<file path="config.mk">
export PLATFORM = ihp-sg13g2
export DESIGN_NAME = piece_rng
export DESIGN_NICKNAME = d
export VERILOG_FILES = /design/src/rtl/piece_rng_pkg.sv /design/src/rtl/piece_rng_cells.sv /design/src/rtl/piece_rng.sv
export SDC_FILE = /design/constraint.sdc
export NUM_CORES = 1
export LEC_CHECK = 0
export BUFFER_PORTS_ARGS = -buffer_cell sg13g2_buf_4
export CAP_MARGIN = 20
export CORE_MARGIN = 17
export CORE_UTILIZATION = 45
export CTS_BUF_LIST = sg13g2_buf_16
export DETAILED_ROUTE_END_ITERATION = 10
export GPL_ROUTABILITY_DRIVEN = 0
export GPL_TIMING_DRIVEN = 1
export PLACE_DENSITY = 0.67
export SLEW_MARGIN = 0
export SYNTH_ARGS = -nofsm -noshare
export SYNTH_HDL_FRONTEND = slang
export SYNTH_HIERARCHICAL = 1
export SYNTH_SLANG_ARGS = --single-unit
</file>
<file path="constraint.sdc">
create_clock -name clock -period 1.3 [get_ports clock]
set_input_delay 0.195 -clock clock [delete_from_list [all_inputs] [get_ports clock]]
set_output_delay 0.195 -clock clock [all_outputs]
set_load 0.005 [all_outputs]
</file>
<file path="src/rtl/piece_rng_pkg.sv">
// Shared constants and types for the piece_rng LFSR piece generator.
package piece_rng_pkg;

  localparam int          WIDTH      = 8;
  localparam logic [7:0]  SEED       = 8'hAD;
  localparam int          NUM_PIECES = 5;
  localparam int          PIECE_W    = 3;

  typedef logic [PIECE_W-1:0] piece_t;
  typedef logic [WIDTH-1:0]   lfsr_state_t;

  // Reduce a state word to a piece index; result always fits in PIECE_W bits
  // because the modulus is at most 2**PIECE_W.
  function automatic piece_t piece_of(input lfsr_state_t s, input int n);
    return piece_t'(s % lfsr_state_t'(n));
  endfunction

endpackage

</file>
<file path="src/rtl/piece_rng_cells.sv">
// Leaf cells for piece_rng: a per-bit enabled flop with synchronous clear,
// and a 2:1 select.

module dffe (
  output logic q,
  input  logic d,
  input  logic clk,
  input  logic en,
  input  logic clr
);

  // clr has priority over en; both are sampled on the rising edge
  always_ff @(posedge clk) begin
    if (clr)     q <= 1'b0;
    else if (en) q <= d;
  end

endmodule

module mux2In (
  input  logic in0,
  input  logic in1,
  input  logic sel,
  output logic out
);

  assign out = sel ? in1 : in0;

endmodule

</file>
<file path="src/rtl/piece_rng.sv">
// piece_rng: 8-bit Galois LFSR producing a registered piece index 0..4.
// Built from one dffe + one mux2In per state bit.
// Optional macro PIECE_RNG_STATE_OBS_EN adds the state_obs debug output,
// which mirrors the internal LFSR state combinationally.
module piece_rng #(
  parameter int               WIDTH      = 8,
  parameter logic [WIDTH-1:0] SEED       = 8'hAD,
  parameter int               NUM_PIECES = 5
) (
  input  logic             clock,
  input  logic             reset,
  input  logic             en,
  input  logic             load,
  input  logic [WIDTH-1:0] seed_in,
`ifdef PIECE_RNG_STATE_OBS_EN
  output logic [WIDTH-1:0] state_obs,
`endif
  output logic [2:0]       q
);

  import piece_rng_pkg::*;

  logic [WIDTH-1:0] s;       // LFSR state
  logic [WIDTH-1:0] fb;      // Galois next state
  logic [WIDTH-1:0] ld_val;  // value written on reset/load
  logic [WIDTH-1:0] d;       // per-bit mux output
  logic             sel;     // 1: take ld_val, 0: take fb
  logic             s_en;    // state cells capture this cycle
  logic             q_en;    // a real step happens this cycle
  piece_t           pc;      // piece index of the pre-update state

  // Reset and load share the mux's load leg. A zero seed would lock the
  // LFSR, so it is replaced with SEED.
  assign ld_val = (reset || (seed_in == '0)) ? SEED : seed_in;
  assign sel    = reset | load;
  assign s_en   = reset | load | en;
  // load beats en, so only a bare en advances the output
  assign q_en   = en & ~load;

  // Galois feedback: shift right, XOR every lower tap with the outgoing bit
  genvar i;
  generate
    for (i = 0; i < WIDTH - 1; i++) begin : g_fb
      assign fb[i] = s[i+1] ^ s[0];
    end
  endgenerate
  assign fb[WIDTH-1] = s[0];

  // Per-bit select and state flop; clr unused on state bits since reset
  // loads SEED through the mux instead of clearing
  generate
    for (i = 0; i < WIDTH; i++) begin : g_bit
      mux2In u_mux (
        .in0 (fb[i]),
        .in1 (ld_val[i]),
        .sel (sel),
        .out (d[i])
      );
      dffe u_ff (
        .q   (s[i]),
        .d   (d[i]),
        .clk (clock),
        .en  (s_en),
        .clr (1'b0)
      );
    end
  endgenerate

  // Piece index taken from the current state, so q lags the state by a step
  assign pc = piece_of(s, NUM_PIECES);

  // Output register: cleared by reset, captured only on a real step
  generate
    for (i = 0; i < PIECE_W; i++) begin : g_q
      dffe u_qff (
        .q   (q[i]),
        .d   (pc[i]),
        .clk (clock),
        .en  (q_en),
        .clr (reset)
      );
    end
  endgenerate

`ifdef PIECE_RNG_STATE_OBS_EN
  assign state_obs = s;
`endif

endmodule

</file>
==> results of run 1 <==
==> power groups by stage <==
| stage | sequential (uW) | combinational [uW] | clock [uW] |
|---|---|---|---|
| after global routing | 526 | 430 | 463 |
| final | 523 | 390 | 441 |
| after global placement | 520 | 355 | 0 |
| after CTS | 522 | 383 | 448 |
| after floorplan | 512 | 277 | 0 |
| after detailed placement | 521 | 362 | 0 |
==> cell usage after synthesis, drive strengths merged <==
master and n:
nor2 7, a221oi 3, buf 6, nand2 15
a21oi 15, and2 7, dfrbpq 11, or4 1
nand2b 22, nand3 6, mux4 2, xnor2 3
nor4 5, or3 2, nor3 5, tiehi 11
tielo 1, mux2 9, nor2b 10, o21ai 3
xor2 7, inv 5, nand4 2, or2 4
a22oi 4
==> cell type report <==
cell class                      instances  area [sq um]
Clock buffer                            3           136
Fill cell                             267          1890
Sequential cell                        11           546
Inverter                                5          29.0
Tie cell                               19           138
Multi-Input combinational cell        132          1500
Clock inverter                          1          5.44
Timing Repair Buffer                   57           559
==> worst max-delay path by stage <==
stage	startpoint	endpoint	slack, ns	cells after the start
after CTS	g_bit[7].u_ff/q	g_q[0].u_qff/q	-0.07	10
after global placement	g_bit[7].u_ff/q	g_q[1].u_qff/q	-0.1	11
after detailed placement	g_bit[7].u_ff/q	g_q[2].u_qff/q	-0.11	10
after floorplan	g_bit[2].u_ff/q	g_q[0].u_qff/q	-0.05	10
final	g_bit[7].u_ff/q	g_q[0].u_qff/q	-0.09	10
after global routing	g_bit[7].u_ff/q	g_q[2].u_qff/q	-0.21	10
==> metal layers <==
layer	wire length (microns)	up-vias	GRT usage [%]
Metal5	0	-	0
Metal4	58	0	0.0445
Metal3	1600	20	8.08
Metal2	2460	527	15.0
Metal1	-	680	-
==> worst max-delay path, cell delays in order (launching register included) <==
cell and delay, ns:
dfrbpq_2 0.22, buf_8 0.09, nor2_2 0.03, xnor2_1 0.09, a221oi_1 0.18, o21ai_1 0.12
or2_2 0.18, or4_1 0.19, nand3_1 0.05, nand2_1 0.06, a21oi_2 0.06
==> cells in the final DEF (no fill, tap or decap), types with 3 or more instances in the layout <==
cell	synthesis	final
o21ai_1	3	3
nor3_1	4	3
dfrbpq_2	0	4
tiehi	11	11
xor2_1	7	7
nor2b_1	9	7
inv_1	4	5
nand2_1	15	14
tielo	1	8
nor2_1	7	5
dfrbpq_1	11	7
buf_16	1	3
nor2b_2	1	3
a21oi_1	4	4
a221oi_1	3	3
a21oi_2	11	11
nand3_1	6	6
and2_1	7	7
or2_1	3	3
buf_1	1	38
mux2_1	9	9
a22oi_1	4	4
nor4_1	5	5
buf_4	2	15
xnor2_1	3	3
nand2b_1	22	22
==> cells by family after synthesis <==
family | synth area share (%)
AND/OR/NAND/NOR | 34.5
AO/OA/AOI/OAI | 13.7
other | 3.86
multiplexers | 10.6
flip-flops | 23.9
buffers and inverters | 6.99
XOR/XNOR | 6.43
==> metrics by stage <==
stage	cell area [sq um]	std cells	hold WS [ns]	utilization (%)
global placement	2680	220	0.301	55.9
CTS	2890	227	0.235	60.3
finish	2910	228	0.241	60.7
global route	2910	228	0.240	60.7
floorplan	2310	173	0.245	-
detailed placement	2680	220	0.302	55.9
==> what timing repair did <==
item / 4_1_cts / 5_1_grt
pin swaps: 5 / 7
resized for setup: 12 / 2
setup buffers: 3 / 1
endpoints found under the setup margin: 3 / 3
gates cloned: 0 / 0
==> flip-flops by register name, indices dropped and copies added (netlist names) <==
signal / flops
g_bit.u_ff/q: 8
g_q.u_qff/q: 3
==> flow_summary_export.csv, run 1 <==
group,metric,value,unit
sta,fin_ws,-0.0950,ns
route,drtIter0Drc,49,
route,routed_wire_length_per_instance,18.1,microns
yosys,synth-seq-cells,11,
hold_path,hold_path_class,"primary input to flip-flop",
sta,slew_violations,0,
sta,skew,0.000947,ns
pwr,peakVddDrop,7.80,mV
pwr,seqPwrFrac,38.6,%
floorplan,ios,15,
route,post-route-drc-count,0,
yosys,netlist_instances,166,
status,outcome,"finished, violations left",
sta,fin_crit,1.39,ns
yosys,yosys.area.top_type,"dfrbpq_1",
route,avgViaCountPerCell,5.38,
route,drt-total-wl,4.12,mm
clock_network,cts_root_buffer,"buf_16",
finish,syn_to_final_growth,29.0,%
pwr,power_switching,303,uW
job,cap_viol_max_count,0,
sta,rsz0062_at_grt,"yes",
hold_path,hold_depth,2,
sta,relSlewSlack,90.5,%
global_route,grtUsageTotal,5.57,%
global_route,antenna_found_initial,0,
sta,period_share,107,%
yosys,syn_avg_cell_area,13.6,sq um
clock_network,clock-sinks,11,
route,drtPass1Iterations,4,
sta,fin_setup_tns,-0.273,ns
route,antenna_left,0,
critical_path,worst-r2r-cell-count,10,
floorplan,nWellTaps,0,
sta,fmax,717,MHz
pwr,total_power,1350,uW
placed_design,port_buffers,14,
hold_path,min_from,"reset",
critical_path,end_kind,"flip-flop",
sta,tightest_slew,0.237,ns
global_route,grt_pass1_vias,1264,
finish,fin_nets,241,
pwr,switching_share,22.4,%
clock_network,hold_buffers,0,
pwr,p_clk_share,32.6,%
yosys,synth_top_area_share,23.9,%
critical_path,worst_r2r_endpoint,"g_q[0].u_qff/q",
sta,hold_viol,0,
sta,finalSetupViolCount,3,
finish,drive_above_1_share,21.1,%
floorplan,dieHeight,105,microns
clock_network,cts-htree-levels,1,
global_route,grt_pass1_wl,7.13,mm
critical_path,critPathKind,"flip-flop to flip-flop",
hold_path,min_to,"g_q[0].u_qff/q",
clock_network,cts_tree,"built",
clock_network,clk_pin_slew,0.02,ns
pwr,pwr-share-comb,28.8,%
placed_design,pre_cts_ws,-0.114,ns
floorplan,fp.dieW,105,microns
floorplan,start_util,47.1,%
route,num_vias,1227,
critical_path,worstReg2RegStart,"g_bit[7].u_ff/q",
critical_path,crit_arrival,1.40,ns
pwr,p_per_area,465,nW/um^2
pwr,p_leak,0.137,uW
sta,drv_fanout,0,
placed_design,dp_hpwl,3.43,mm
floorplan,rows,18,
yosys,ys_types,34,
clock_network,cts.path.max_buffers,2,
yosys,synth.area.top_cells,"dfrbpq_1, nand2b_1, mux2_1, a21oi_2, nand2_1",
pwr,internal-power,1050,uW
critical_path,cp.required,1.30,ns
critical_path,startpoint_type,"flip-flop",
yosys,yosysWarningCount,22,
critical_path,rrSetupSlack,-0.09,ns
global_route,grt_overflow_total,0,
clock_network,numCtsBuffers,3,
clock_network,worstSkewPairLatency,0.12,ns
yosys,seq_area_frac_synth,23.9,%
finish,antenna_cells,0,
yosys,synth_area,2260,sq um
floorplan,die-area,11000,sq um
global_route,grt_start_max_net_pins,9,
critical_path,critPathMaxFanout,5,
floorplan,core,4800,sq um
status,violations,"negative setup slack",
(Power assumes the default switching activity.)
==> run 2, diff against run 1 <==
--- a/config.mk
+++ b/config.mk
@@ -5,6 +5,7 @@
 export SDC_FILE = /design/constraint.sdc
 export NUM_CORES = 1
 export LEC_CHECK = 0
+export ABC_AREA = 1
 export BUFFER_PORTS_ARGS = -buffer_cell sg13g2_buf_4
 export CAP_MARGIN = 20
 export CORE_MARGIN = 17
@@ -13,7 +14,7 @@
 export DETAILED_ROUTE_END_ITERATION = 10
 export GPL_ROUTABILITY_DRIVEN = 0
 export GPL_TIMING_DRIVEN = 1
-export PLACE_DENSITY = 0.67
+export PLACE_DENSITY = 0.66
 export SLEW_MARGIN = 0
 export SYNTH_ARGS = -nofsm -noshare
 export SYNTH_HDL_FRONTEND = slang
==> run 2 against run 1 <==
Net effect:
- the flow still finishes with violations (negative setup slack)
- sequential power is 2% lower
- clock-buffer cell count unchanged
- total power rose by 19%
- first-iteration DRC count shrank 6.1%
==> flow_summary_export.csv, run 2 <==
group,metric,value,unit
finish,mostFrequentLayoutCell,"nand2_2",
global_route,grt_start_max_net_pins,9,
hold_path,hold_depth,4,
global_route,antenna_found_initial,0,
hold_path,min_from,"reset",
clock_network,cts.path.max_buffers,2,
floorplan,ios,15,
finish,drive_above_1_share,47.7,%
sta,relSlewSlack,87.4,%
global_route,grt_overflow_total,0,
finish,final_cell_mix,"nand2_2, inv_1, inv_2, buf_1, nand2_1",
finish,top_regs,"g_bit.u_ff/q (8), g_q.u_qff/q (3)",
critical_path,critPathKind,"flip-flop to flip-flop",
critical_path,crit_top_cell,"nand2_2",
hold_path,min_to,"g_q[1].u_qff/q",
sta,hold_viol,0,
finish,postLayoutCellArea,3290,sq um
critical_path,critPathMaxFanout,5,
floorplan,die-area,12200,sq um
finish,fill_cells,347,
critical_path,crit_start,"g_bit[7].u_ff/q",
status,violations,"negative setup slack",
sta,drv_fanout,0,
global_route,grt_pass1_wl,7.01,mm
critical_path,rrSetupSlack,-0.65,ns
sta,tightest_slew,0.317,ns
yosys,yosysWarningCount,22,
global_route,grtUsageTotal,4.90,%
yosys,synth_area,2620,sq um
hold_path,hold_path_class,"primary input to flip-flop",
finish,multi_input_area,1570,sq um
clock_network,clock-sinks,11,
clock_network,cts-htree-levels,1,
critical_path,end_kind,"flip-flop",
finish,fin_nets,315,
critical_path,crit_slowest_cell,"dfrbpq_2",
route,num_vias,1270,
route,dr_wl_metal4,27,microns
yosys,synth_ff_type,"dfrbpq_1",
floorplan,fp.dieW,110,microns
floorplan,dieHeight,110,microns
route,drt-total-wl,3.91,mm
sta,finalSetupViolCount,3,
clock_network,cts_tree,"built",
route,antenna_left,0,
critical_path,crit_arrival,1.95,ns
status,outcome,"finished, violations left",
clock_network,clk_pin_slew,0.02,ns
route,routed_wire_length_per_instance,13.0,microns
job,cap_viol_max_count,0,
sta,fmax,514,MHz
critical_path,worstReg2RegStart,"g_bit[7].u_ff/q",
clock_network,cts_root_buffer,"buf_16",
yosys,ys_types,20,
clock_network,numCtsBuffers,3,
critical_path,startpoint_type,"flip-flop",
finish,regArea,544,sq um
critical_path,worst_r2r_endpoint,"g_q[1].u_qff/q",
floorplan,start_util,48.0,%
finish,antenna_cells,0,
yosys,seq_area_frac_synth,20.6,%
global_route,grt_pass1_vias,1397,
yosys,netlist_instances,245,
route,post-route-drc-count,0,
sta,period_share,150,%
placed_design,pre_cts_ws,-0.608,ns
finish,largest_register_ffs,8,
route,wl_metal3,1.60,mm
yosys,syn_avg_cell_area,10.7,sq um
sta,fin_crit,1.95,ns
critical_path,critPathMaxStageDelay,0.20,ns
placed_design,port_buffers,14,
floorplan,rows,19,
finish,syn_to_final_growth,25.7,%
placed_design,dp_hpwl,3.15,mm
clock_network,worstSkewPairLatency,0.12,ns
route,drtPass1Iterations,4,
yosys,synth.area.top_cells,"nand2_2, dfrbpq_1, inv_2, inv_1, nand2_1",
floorplan,core,5450,sq um
route,drtIter0Drc,46,
yosys,yosysMostFrequentCell,"nand2_2",
pwr,peakVddDrop,9.73,mV
placed_design,placed_cell_area,3060,sq um
pwr,total_power,1610,uW
route,avgViaCountPerCell,4.21,
yosys,synth_top_area_share,27.9,%
floorplan,nWellTaps,0,
pwr,p_per_area,488,nW/um^2
critical_path,worst-r2r-cell-count,27,
sta,fin_ws,-0.646,ns
critical_path,cp.required,1.31,ns
yosys,yosys.area.top_type,"nand2_2",
sta,skew,0.00112,ns
sta,rsz0062_at_grt,"yes",
yosys,synth-seq-cells,11,
yosys,synth_common_cells,"nand2_2, inv_1, inv_2",
finish,regMostFlops,"g_bit.u_ff/q",
pwr,p_leak,0.150,uW
clock_network,hold_buffers,0,
sta,slew_violations,0,
route,wl_metal2,2.28,mm
-- run 2: cells by family after synthesis --
group,Yosys count,share of synthesized area (%)
other,12,3.33
buffers and inverters,71,17.5
and+or+nand+nor,139,52.9
xor gates and xnor gates,7,3.88
DFF,11,20.6
AOI/OAI and AO/OA,5,1.73
-- run 2: critical path: cells and delay by family, from the launching register on --
kind                   cells  cell delay, ns
AND/OR/NAND/NOR           26            1.61
flip-flops                 1            0.20
buffers and inverters      1            0.02
-- run 2: area by class of cell --
class | instances | area share (%)
Tie cell | 19 | 4.19
Multi-Input combinational cell | 151 | 47.7
Clock inverter | 1 | 0.165
Timing Repair Buffer | 47 | 13.7
Clock buffer | 3 | 4.14
Inverter | 70 | 13.6
Sequential cell | 11 | 16.5
-- run 2: worst max-delay path by stage --
stage                      to  slack (ns)
3_3_place_gp   g_q[0].u_qff/q       -0.58
3_5_place_dp   g_q[0].u_qff/q       -0.61
4_1_cts        g_q[1].u_qff/q       -0.63
5_1_grt        g_q[0].u_qff/q       -0.83
2_1_floorplan  g_q[1].u_qff/q       -0.46
6_report       g_q[1].u_qff/q       -0.65
-- run 2: layer usage --
metal	GRT usage, %	vias to the layer above	part of all wire, %
Metal2	12.7	481	58
Metal1	-	785	-
Metal3	7.57	4	41
Metal5	0	-	0
Metal4	0	0	0.69
-- run 2: repair_timing --
item,4_1_cts,5_1_grt
gates resized for setup,3,8
setup buffers,5,1
pin swaps,3,12
endpoints found under the setup margin,3,3
-- run 2: report_power, final --
group | internal (uW) | switching (uW) | total [uW]
Clock | 338 | 116 | 454
Sequential | 498 | 12.0 | 510
Combinational | 282 | 360 | 642
Total | 1120 | 488 | 1610
-- run 2: through the flow --
stage               util (%)  setup TNS, ns  std cells  hold WS (ns)
floorplan                  -          -1.35        252         0.310
global route            60.4          -2.49        302         0.309
global placement        56.1          -1.67        292         0.354
CTS                     59.6          -1.89        301         0.295
detailed placement      56.1          -1.81        292         0.354
finish                  60.4          -1.93        302         0.298
==> run 3, diff against run 2 <==
--- a/config.mk
+++ b/config.mk
@@ -8,15 +8,14 @@
 export ABC_AREA = 1
 export BUFFER_PORTS_ARGS = -buffer_cell sg13g2_buf_4
 export CAP_MARGIN = 20
-export CORE_MARGIN = 17
-export CORE_UTILIZATION = 45
+export CORE_AREA = 17 17 80 83
 export CTS_BUF_LIST = sg13g2_buf_16
 export DETAILED_ROUTE_END_ITERATION = 10
+export DIE_AREA = 0 0 97 100
 export GPL_ROUTABILITY_DRIVEN = 0
 export GPL_TIMING_DRIVEN = 1
-export PLACE_DENSITY = 0.66
+export PLACE_DENSITY = 0.68
 export SLEW_MARGIN = 0
 export SYNTH_ARGS = -nofsm -noshare
 export SYNTH_HDL_FRONTEND = slang
-export SYNTH_HIERARCHICAL = 1
 export SYNTH_SLANG_ARGS = --single-unit
==> run 3 against run 2 <==
Net effect:
- the flow still finishes with violations (negative setup slack)
- largest power group unchanged
- total power shrank 4.3%
- non-clock buffer count increased by 6
- clock skew down 0.00069 ns
==> flow_summary_export.csv, run 3 <==
group,metric,value,unit
finish,regMostFlops,"g_bit.u_ff.q",
global_route,grt_pass1_vias,1098,
sta,skew,0.000429,ns
critical_path,end_kind,"flip-flop",
global_route,grt_overflow_total,0,
yosys,yosysMostFrequentCell,"nand2_1",
sta,period_share,148,%
yosys,synth-compound-area-share,13.9,%
clock_network,cts-htree-levels,1,
finish,top_regs,"g_bit.u_ff.q (8), g_q.u_qff.q (3)",
job,cap_viol_max_count,0,
status,violations,"negative setup slack",
sta,fmax,521,MHz
finish,layout.cells.non_filler,207,
sta,finalSetupViolCount,3,
yosys,synth-seq-cells,11,
pwr,total_power,1540,uW
route,antenna_left,0,
clock_network,hold_buffers,0,
placed_design,post-place-cells,191,
yosys,synth_common_cells,"nand2_1, nand3_1, nand2_2",
global_route,antenna_found_initial,0,
finish,largest_register_ffs,8,
yosys,synth_top_area_share,31.2,%
critical_path,critPathMaxFanout,4,
sta,drv_fanout,0,
critical_path,critPathKind,"flip-flop to flip-flop",
clock_network,clock-sinks,11,
finish,syn_to_final_growth,42.3,%
pwr,p_leak,0.0979,uW
yosys,seq_area_frac_synth,31.2,%
floorplan,start_util,45.7,%
finish,drive_above_1_share,27.1,%
yosys,synth_ff_type,"dfrbpq_1",
clock_network,cts_root_buffer,"buf_16",
yosys,ys_types,23,
yosys,synth_comb_area_leader,"simple AND/OR/NAND/NOR gates",
sta,hold_viol,0,
yosys,yosys.area.top_type,"dfrbpq_1",
critical_path,startpoint_type,"flip-flop",
sta,relSlewSlack,86.8,%
clock_network,clk_pin_slew,0.02,ns
placed_design,dp_hpwl,2.83,mm
floorplan,core,3770,sq um
pwr,p_per_area,626,nW/um^2
route,drtIter0Drc,50,
route,avgViaCountPerCell,5.22,
yosys,yosysWarningCount,1,
critical_path,cp.required,1.29,ns
route,routed_wire_length_per_instance,17.6,microns
global_route,grtUsageTotal,5.67,%
yosys,muxShareOfSynthArea,0,%
yosys,synth_xor_area_share,5.05,%
floorplan,dieHeight,100,microns
finish,mostFrequentLayoutCell,"buf_1",
status,outcome,"finished, violations left",
critical_path,crit_arrival,1.91,ns
global_route,grt_start_max_net_pins,9,
floorplan,rows,16,
finish,antenna_cells,0,
route,post-route-drc-count,0,
finish,final_cell_mix,"buf_1, nand2_2, nand3_1",
floorplan,fp.dieW,97,microns
sta,fin_crit,1.92,ns
route,drt-total-wl,3.64,mm
sta,slew_violations,0,
floorplan,die-area,9700,sq um
clock_network,numCtsBuffers,3,
clock_network,cts_tree,"built",
route,dr_wl_metal4,71,microns
route,drtPass1Iterations,4,
placed_design,port_buffers,14,
route,wl_metal2,2.16,mm
global_route,grt_pass1_wl,6.08,mm
hold_path,hold_path_class,"primary input to flip-flop",
sta,fin_ws,-0.620,ns
clock_network,worstSkewPairLatency,0.12,ns
yosys,yosys.area_share.simple,41.0,%
yosys,synth_area,1730,sq um
route,num_vias,1081,
yosys,netlist_instances,144,
sta,rsz0062_at_grt,"yes",
finish,fin_nets,220,
clock_network,cts.path.max_buffers,2,
yosys,syn_avg_cell_area,12.0,sq um
pwr,peakVddDrop,6.29,mV
floorplan,ios,15,
yosys,synth.area.top_cells,"dfrbpq_1, nand2_1, nand2_2, nand3_1, a21oi_1",
sta,tightest_slew,0.330,ns
route,wl_metal3,1.41,mm
floorplan,nWellTaps,0,
==> run 3: cell types whose count changed after synthesis, sizes merged, moves of 5 or more <==
cell / delta
a21oi: +8
inv: -51
nand2: -52
nand2b: -7
nor2: +5
nor2b: -13
o21ai: +8
tiehi: -10
==> run 3: path summary, 6_finish.rpt <==
kind                                       from             end  slack [ns]  cells after the start
worst max-delay path            g_bit[5].u_ff.q  g_q[1].u_qff.q       -0.62                     24
worst min-delay path                      reset  g_q[2].u_qff.q        0.21                      2
worst max register to register  g_bit[5].u_ff.q  g_q[1].u_qff.q       -0.62                     24
worst min register to register   g_q[2].u_qff.q  g_q[2].u_qff.q        0.31                      2
==> run 3: layout make-up <==
type	instances	area, sq um
fillers	211	1320
repair buffers	53	495
multi-input cells	109	1080
flip-flops and latches	11	543
tie cells	11	79.8
clock inverters	1	5.44
clock buffers	3	136
inverters	19	116
==> run 3: critical path, cell delays in order (launching register included) <==
cell      delay [ns]
dfrbpq_2        0.20
inv_4           0.03
nand3_1         0.05
nand3_1         0.12
nand2_2         0.06
nand2_2         0.05
nand2_2         0.05
nand3_1         0.12
nand2_2         0.08
nand3_1         0.11
nand2_2         0.06
nand2_2         0.05
nand2_2         0.05
nand3_1         0.08
nand2_2         0.06
nand2_2         0.06
nand2_2         0.05
nand2_2         0.05
nand2_2         0.05
nand3_1         0.14
nand2_2         0.06
nand2_2         0.05
nand2_2         0.05
nand2_2         0.05
a21oi_2         0.06
==> run 3: power by group <==
part	total, uW	switching (uW)	internal [uW]
clock	442	104	338
combinational	567	314	253
sequential	528	24.9	503
==> run 3: layer usage <==
| layer | part of all wire (%) | track usage, % | vias to the layer above |
|---|---|---|---|
| Metal1 | - | - | 593 |
| Metal2 | 59 | 15.7 | 468 |
| Metal3 | 39 | 8.09 | 20 |
| Metal4 | 1.9 | 0.107 | 0 |
| Metal5 | 0 | 0 | - |
==> run 3: through the flow <==
stage                     setup TNS (ns)  util, %  setup slack [ns]  hold WS (ns)  instance area (sq um)
after floorplan                   -0.929        -            -0.316         0.248                   1810
after global placement             -1.24     57.9            -0.434         0.293                   2180
after detailed placement           -1.54     57.9            -0.543         0.303                   2180
after CTS                          -1.56     63.8            -0.537         0.207                   2410
after global routing               -2.27     65.0            -0.790         0.209                   2450
final                              -1.81     65.0            -0.620         0.210                   2450
==> run 3: cells by family after synthesis <==
logic type / Yosys count
AO/OA/AOI/OAI: 24
XOR/XNOR: 6
buffers and inverters: 23
flip-flops: 11
other: 1
AND/OR/NAND/NOR: 79
==> run 3: repair_timing <==
| item | CTS | global route |
|---|---|---|
| pin swaps | 7 | 8 |
| endpoints found under the setup margin | 3 | 3 |
| setup buffers | 9 | 3 |
| resized for setup | 4 | 5 |
